## src/rtl/ewb_queue.sv

```systemverilog
// Eviction write buffer: DEPTH-entry circular queue of dirty lines between the
// cache evict path and pmem, with write coalescing and read hits from the buffer.
module ewb_queue #(
    parameter int unsigned DEPTH  = 4,
    parameter int unsigned ADDR_W = 32,
    parameter int unsigned DATA_W = 256
) (
    input  logic              clk,
    input  logic              rst,
    input  logic              mem_read,
    input  logic              mem_write,
    input  logic [ADDR_W-1:0] mem_address,
    input  logic [DATA_W-1:0] mem_wdata,
    output logic [DATA_W-1:0] mem_rdata,
    output logic              mem_resp,
    output logic              pmem_read,
    output logic              pmem_write,
    output logic [ADDR_W-1:0] pmem_address,
    output logic [DATA_W-1:0] pmem_wdata,
    input  logic [DATA_W-1:0] pmem_rdata,
    input  logic              pmem_resp,
    output logic              empty,
    output logic              full
);

    localparam int unsigned IDX_W = (DEPTH > 1) ? $clog2(DEPTH) : 1;
    localparam int unsigned CNT_W = $clog2(DEPTH + 1);

    typedef enum logic [1:0] {
        S_IDLE,
        S_DRAIN,
        S_PMEM_READ,
        S_RESP
    } state_t;

    state_t            state_q, state_d;
    logic              valid_q [DEPTH];
    logic [ADDR_W-1:0] addr_q  [DEPTH];
    logic [DATA_W-1:0] data_q  [DEPTH];
    logic [IDX_W-1:0]  head_q, tail_q;
    logic [CNT_W-1:0]  count_q;
    logic [DATA_W-1:0] rdata_q;

    logic              match_hit;
    logic [IDX_W-1:0]  match_idx;
    logic              do_alloc, do_coal, do_pop, load_hit, load_pmem;

    // Pointers wrap at DEPTH-1 so non-power-of-two depths work.
    function automatic logic [IDX_W-1:0] ptr_inc(input logic [IDX_W-1:0] p);
        return (p == IDX_W'(DEPTH - 1)) ? '0 : p + 1'b1;
    endfunction

    assign empty = (count_q == '0);
    assign full  = (count_q == CNT_W'(DEPTH));

    // Coalescing keeps addresses unique, so at most one entry can match.
    always_comb begin
        match_hit = 1'b0;
        match_idx = '0;
        for (int unsigned i = 0; i < DEPTH; i++) begin
            if (valid_q[i] && (addr_q[i] == mem_address)) begin
                match_hit = 1'b1;
                match_idx = IDX_W'(i);
            end
        end
    end

    // Next-state and per-state output decode.
    always_comb begin
        state_d      = state_q;
        do_alloc     = 1'b0;
        do_coal      = 1'b0;
        do_pop       = 1'b0;
        load_hit     = 1'b0;
        load_pmem    = 1'b0;
        mem_resp     = 1'b0;
        mem_rdata    = '0;
        pmem_read    = 1'b0;
        pmem_write   = 1'b0;
        pmem_address = '0;
        pmem_wdata   = '0;
        case (state_q)
            S_IDLE: begin
                if (mem_write) begin
                    if (match_hit) begin
                        do_coal = 1'b1;
                        state_d = S_RESP;
                    end else if (!full) begin
                        do_alloc = 1'b1;
                        state_d  = S_RESP;
                    end else begin
                        state_d = S_DRAIN;
                    end
                end else if (mem_read) begin
                    if (match_hit) begin
                        load_hit = 1'b1;
                        state_d  = S_RESP;
                    end else begin
                        state_d = S_PMEM_READ;
                    end
                end else if (!empty) begin
                    state_d = S_DRAIN;
                end
            end
            S_DRAIN: begin
                pmem_write   = 1'b1;
                pmem_address = addr_q[head_q];
                pmem_wdata   = data_q[head_q];
                if (pmem_resp) begin
                    do_pop  = 1'b1;
                    state_d = S_IDLE;
                end
            end
            S_PMEM_READ: begin
                pmem_read    = 1'b1;
                pmem_address = mem_address;
                if (pmem_resp) begin
                    load_pmem = 1'b1;
                    state_d   = S_RESP;
                end
            end
            S_RESP: begin
                mem_resp  = 1'b1;
                mem_rdata = rdata_q;
                state_d   = S_IDLE;
            end
            default: state_d = S_IDLE;
        endcase
    end

    // State, queue storage and read-data register.
    always_ff @(posedge clk) begin
        if (rst) begin
            state_q <= S_IDLE;
            head_q  <= '0;
            tail_q  <= '0;
            count_q <= '0;
            rdata_q <= '0;
            for (int unsigned i = 0; i < DEPTH; i++) begin
                valid_q[i] <= 1'b0;
                addr_q[i]  <= '0;
                data_q[i]  <= '0;
            end
        end else begin
            state_q <= state_d;
            if (do_coal) begin
                data_q[match_idx] <= mem_wdata;
            end
            if (do_alloc) begin
                valid_q[tail_q] <= 1'b1;
                addr_q[tail_q]  <= mem_address;
                data_q[tail_q]  <= mem_wdata;
                tail_q          <= ptr_inc(tail_q);
                count_q         <= count_q + 1'b1;
            end else if (do_pop) begin
                valid_q[head_q] <= 1'b0;
                head_q          <= ptr_inc(head_q);
                count_q         <= count_q - 1'b1;
            end
            if (load_hit) begin
                rdata_q <= data_q[match_idx];
            end else if (load_pmem) begin
                rdata_q <= pmem_rdata;
            end
        end
    end

endmodule

```

## config.mk

```make
export PLATFORM = ihp-sg13g2
export DESIGN_NAME = ewb_queue
export DESIGN_NICKNAME = d
export VERILOG_FILES = /design/src/rtl/ewb_queue.sv
export SDC_FILE = /design/constraint.sdc
export NUM_CORES = 2
export LEC_CHECK = 0
export BUFFER_PORTS_ARGS = -buffer_cell sg13g2_buf_2
export CORE_ASPECT_RATIO = 1.25
export CORE_MARGIN = 35
export CORE_UTILIZATION = 25
export DETAILED_ROUTE_END_ITERATION = 10
export GPL_ROUTABILITY_DRIVEN = 0
export SYNTH_ARGS = -nofsm -noshare
export SYNTH_HDL_FRONTEND = slang
export SYNTH_SLANG_ARGS = --single-unit
```

## constraint.sdc

```tcl
create_clock -name clk -period 2.65 [get_ports clk]
set_input_delay 0.3975 -clock clk [delete_from_list [all_inputs] [get_ports clk]]
set_output_delay 0.3975 -clock clk [all_outputs]
set_load 0.01 [all_outputs]
```

==> out/qor_table.md <==
| Stage | Result | This run |
|---|---|---|
| flow run | Max cap viols | 0 |
| cells and area | Cell Count, Final, Fillers Out | 12180 |
| critical path | CP Launch Type | flop |
| global route | GR Util Metal4 | 0.002625 |
| yosys | Portion of synthesized cell area occupied by the leading cell type | 0.4186 |
| cells and area | Share of post-route cells with drive strength above 1 | 0.1911 |
| floorplan | TAP cells | 0 |
| route | First-iteration detailed-routing DRC count | 4364 |
| min path | Hold path endpoint | addr_q[0][20]$_SDFFCE_PN0P_ |
| yosys | Most area-consuming cells after synthesis | dfrbpq_1 (42%), mux2_1 (14%), mux4_1 (6.6%) |
| clock network | Clock tree sinks | 1423 |
| cells and area | Most frequent cells in the layout | tiehi (1423), dfrbpq_1 (1420), buf_2 (1402) |
| sta | Clock period minus final worst setup slack | 2.544 ns |
| critical path | Setup crit end kind | flop |
| yosys | Number of warning messages in the yosys log | 1 |
| critical path | Crit path top cell by count | buf_1 |
| clock network | Root Buffer | buf_16 |
| floorplan | Floorplan die area | 0.7860 sq mm |
| critical path | Critical setup path kind | reg -> reg |
| floorplan | Area inside the core boundary | 0.6619 sq mm |
| cells and area | Fill cell count | 43160 |
| clock network | CTS Buffer Depth | 4 |
| global route | Overall track demand over capacity in global routing | 0.07317 |
| route | Count of unresolved DRC violations after routing | 0 |
| yosys | Post-synth top area cell | dfrbpq_1 |
| placement | Post-DP HPWL | 386600 um |
| critical path | Critical Path RT | 2.96 ns |
| sta | Final max-slew violation count | 0 |
| cells and area | Most common cell after layout, fill and taps aside | tiehi |
| min path | Tightest Hold Check Type | in -> reg |
| critical path | Depth of the worst register-to-register path | 14 |
| cells and area | Number of nets at the end of the flow | 12700 |
| yosys | Count of cell types in the netlist | 37 |
| critical path | FF-to-FF Start | addr_q[3][13]$_DFFE_PP_ |
| route | Overall via count from detail_route | 71480 |
| yosys | Netlist area before placement | 0.1665 sq mm |
| sta | Final hold violations | 0 |
| route | Average wire per cell in the routed design | 38.39 um |
| sta | Worst rel slew slack | 0.8414 |
| clock network | Clock Latency Late Sink | 0.44 ns |
| global route | Number of global-route vias before repair | 73110 |
| sta | Hold Slack | 0.2075 ns |
| clock network | Total clock buffers created by CTS | 216 |
| route | Number of vias per cell after detailed routing | 5.871 |
| critical path | End of the worst register-to-register path | data_q[3][3]$_DFFE_PP_ |
| yosys | Post-synthesis instance total | 8661 |
| global route | GRT Metal2 Usage | 0.1772 |
| clock network | TritonCTS clock tree | done |
| yosys | Synthesis-stage register bit count | 1423 |
| min path | Worst Hold Path Cells | 3 |
| global route | Largest net degree at the start of global routing | 9 |
| sta | Worst Skew | 0.01798 ns |
| global route | Total global routing overflow | 0 |
| route | Number of routed nets with antenna violations | 0 |
| outcome | Status | finished with violations |
| global route | Initial antenna violation count | 34 |
| global route | Global routing's busiest layer | Metal2 |
| global route | First-pass GRT wire length | 647500 um |
| global route | Metal3 global-route usage | 0.1182 |
| floorplan | Effective utilization at floorplan | 0.2516 |
| critical path | CP max FO | 8 |
| sta | Number of max-fanout violations in the final report | 2 |
| clock network | Clock-pin slew on the worst setup and hold paths | 0.02 ns |
| cells and area | Footprint of the multi-input gates | 0.07533 sq mm |
| sta | Peak Freq | 0.3930 GHz |
| critical path | Worst-path cell chain | xor2_1, nor4_1, nand4_1, nor4_2, buf_2, buf_1, nor2_1, and2_1, a21oi_2, buf_8, buf_4, buf_1, buf_1, o21ai_1 |
| route | Wire length after detailed routing | 467400 um |
| floorplan | Die Height | 982.5 um |
| sta | Final clock period utilization by the worst path | 0.9601 |
| cells and area | FF+latch area | 0.06972 sq mm |
| cells and area | Relative area change from synthesis to final layout | 20.05% |
| cells and area | Post-layout utilization of the core | 0.3020 |
| pwr | PD cells | 281.9 mW/mm^2 |
| pwr | Maximum vdd drop | 14.92 mV |
| yosys | Mean post-synth cell area | 19.23 sq um |
| sta | Worst-margin pin slew | 0.3977 ns |
| min path | Hold Crit Start | mem_address[20] |
| critical path | Longest individual stage delay on the worst path | 0.26 ns |
| sta | Number of setup violations in the final report | 0 |
| critical path | R2R Setup Slk | 0.11 ns |
| clock network | Maximum level of the CTS H-tree | 5 |
| placement | Placed instance count | 11660 |
| route | Iteration count of the initial detailed-routing pass | 5 |
| pwr | Leak | 30170 nW |
| yosys | Sequential share of the synthesized area | 0.4186 |
| outcome | Failing checks | max-fanout violations |
| critical path | Master of the slowest instance on the critical path | buf_1 |
| placement | Buffers on Ports | 1097 |
| floorplan | Width of the die | 800.0 um |
| floorplan | Number of I/O pins | 1098 |
| floorplan | # rows | 240 |
| critical path | Data arrival time of the critical path | 2.85 ns |
## critical path, delay by kind of cell (launching register included)
kind	cells	cell delay [ns]
AO/OA/AOI/OAI	2	0.23
flip-flops	1	0.21
buffers and inverters	6	1.00
XOR/XNOR	1	0.19
AND/OR/NAND/NOR	5	0.80
## worst max-delay path by stage
stage | from | to | slack, ns | depth (start not counted)
after CTS | flop | pmem_wdata[109] | 0.03 | 6
final | addr_q[3][13]$_DFFE_PP_ | data_q[3][3]$_DFFE_PP_ | 0.11 | 14
after detailed placement | mem_address[31] | rdata_q[70]$_SDFFE_PP0P_ | -0.40 | 15
after global routing | addr_q[3][13]$_DFFE_PP_ | data_q[2][20]$_SDFFCE_PN0P_ | -0.02 | 15
after global placement | mem_address[31] | rdata_q[70]$_SDFFE_PP0P_ | -0.51 | 15
after floorplan | mem_address[19] | data_q[1][100]$_SDFFCE_PN0P_ | 0.60 | 15
## power breakdown
part | internal [mW] | total (mW) | switching [mW]
Combinational | 3.08 | 6.01 | 2.93
Sequential | 30.3 | 30.7 | 0.399
Clock | 12.6 | 19.6 | 7.00
Total | 46.0 | 56.4 | 10.3
## sequential cells by signal (all words and copies together), names as in the netlist, named ones only
| signal | cells |
|---|---|
| state_q | 2 |
| valid_q | 4 |
| addr_q | 128 |
| count_q | 3 |
| head_q | 2 |
| rdata_q | 256 |
| data_q | 1024 |
| tail_q | 2 |
## cell families (layout without fill, tap and decap cells)
logic type	after synthesis	after routing	synth area share
DFF	1423	1423	0.4186
muxes	1603	1603	0.2092
AOI/OAI and AO/OA	1434	1434	0.08416
other	1	1430	0.00004358
xor gates and xnor gates	131	131	0.01142
and+or+nand+nor	2710	2710	0.1471
buffers and inverters	1359	3444	0.1295
## through the flow
stage	setup slack (ns)	setup TNS, ns	power (mW)	cell area (sq um)
CTS	0.02597	0	56.44	199500
global placement	-0.5137	-218.60	36.57	184900
detailed placement	-0.4038	-162.95	36.62	184900
finish	0.1057	0	56.35	199900
floorplan	0.6008	0	35.31	176800
global route	-0.02076	-0.09985	57.86	199900
## cells in the mapped netlist (all sizes together)
master / number
nand3b: 4
inv: 294
xnor2: 42
nand4: 25
buf: 1065
and3: 1
xor2: 89
o21ai: 807
tiehi: 1
nand2: 457
nor2: 22
nor3: 15
mux2: 1315
and4: 10
nand3: 274
or4: 3
a21oi: 336
a21o: 258
or2: 4
and2: 778
dfrbpq: 1423
nor4: 43
nor2b: 804
a22oi: 33
mux4: 288
nand2b: 270
## routing by layer
layer	up-vias	wire length, um	part of all wire
Metal4	68	16320	0.035
Metal3	1756	206900	0.44
Metal5	-	543	0.0012
Metal2	33280	243600	0.52
Metal1	36390	-	-
## layout make-up
cell class / instances / area share
diodes: 7 / 0.0001906
repair buffers: 2916 / 0.1623
clock inverters: 3 / 0.00008168
tie cells: 1423 / 0.05166
clock buffers: 231 / 0.05219
inverters: 294 / 0.008005
multi-input cells: 5878 / 0.3768
flip-flops and latches: 1423 / 0.3487
## timing repair
| action | in CTS | in global routing |
|---|---|---|
| pin swaps | 3 | 17 |
| hold buffers | 254 | 2 |
| endpoints found under the setup margin | 9 | 154 |
| setup buffers | 1 | 18 |
| gates resized for setup | 2 | 29 |
| hold endpoints to repair | 256 | 2 |
No activity file was read; power rests on OpenSTA's default activity.
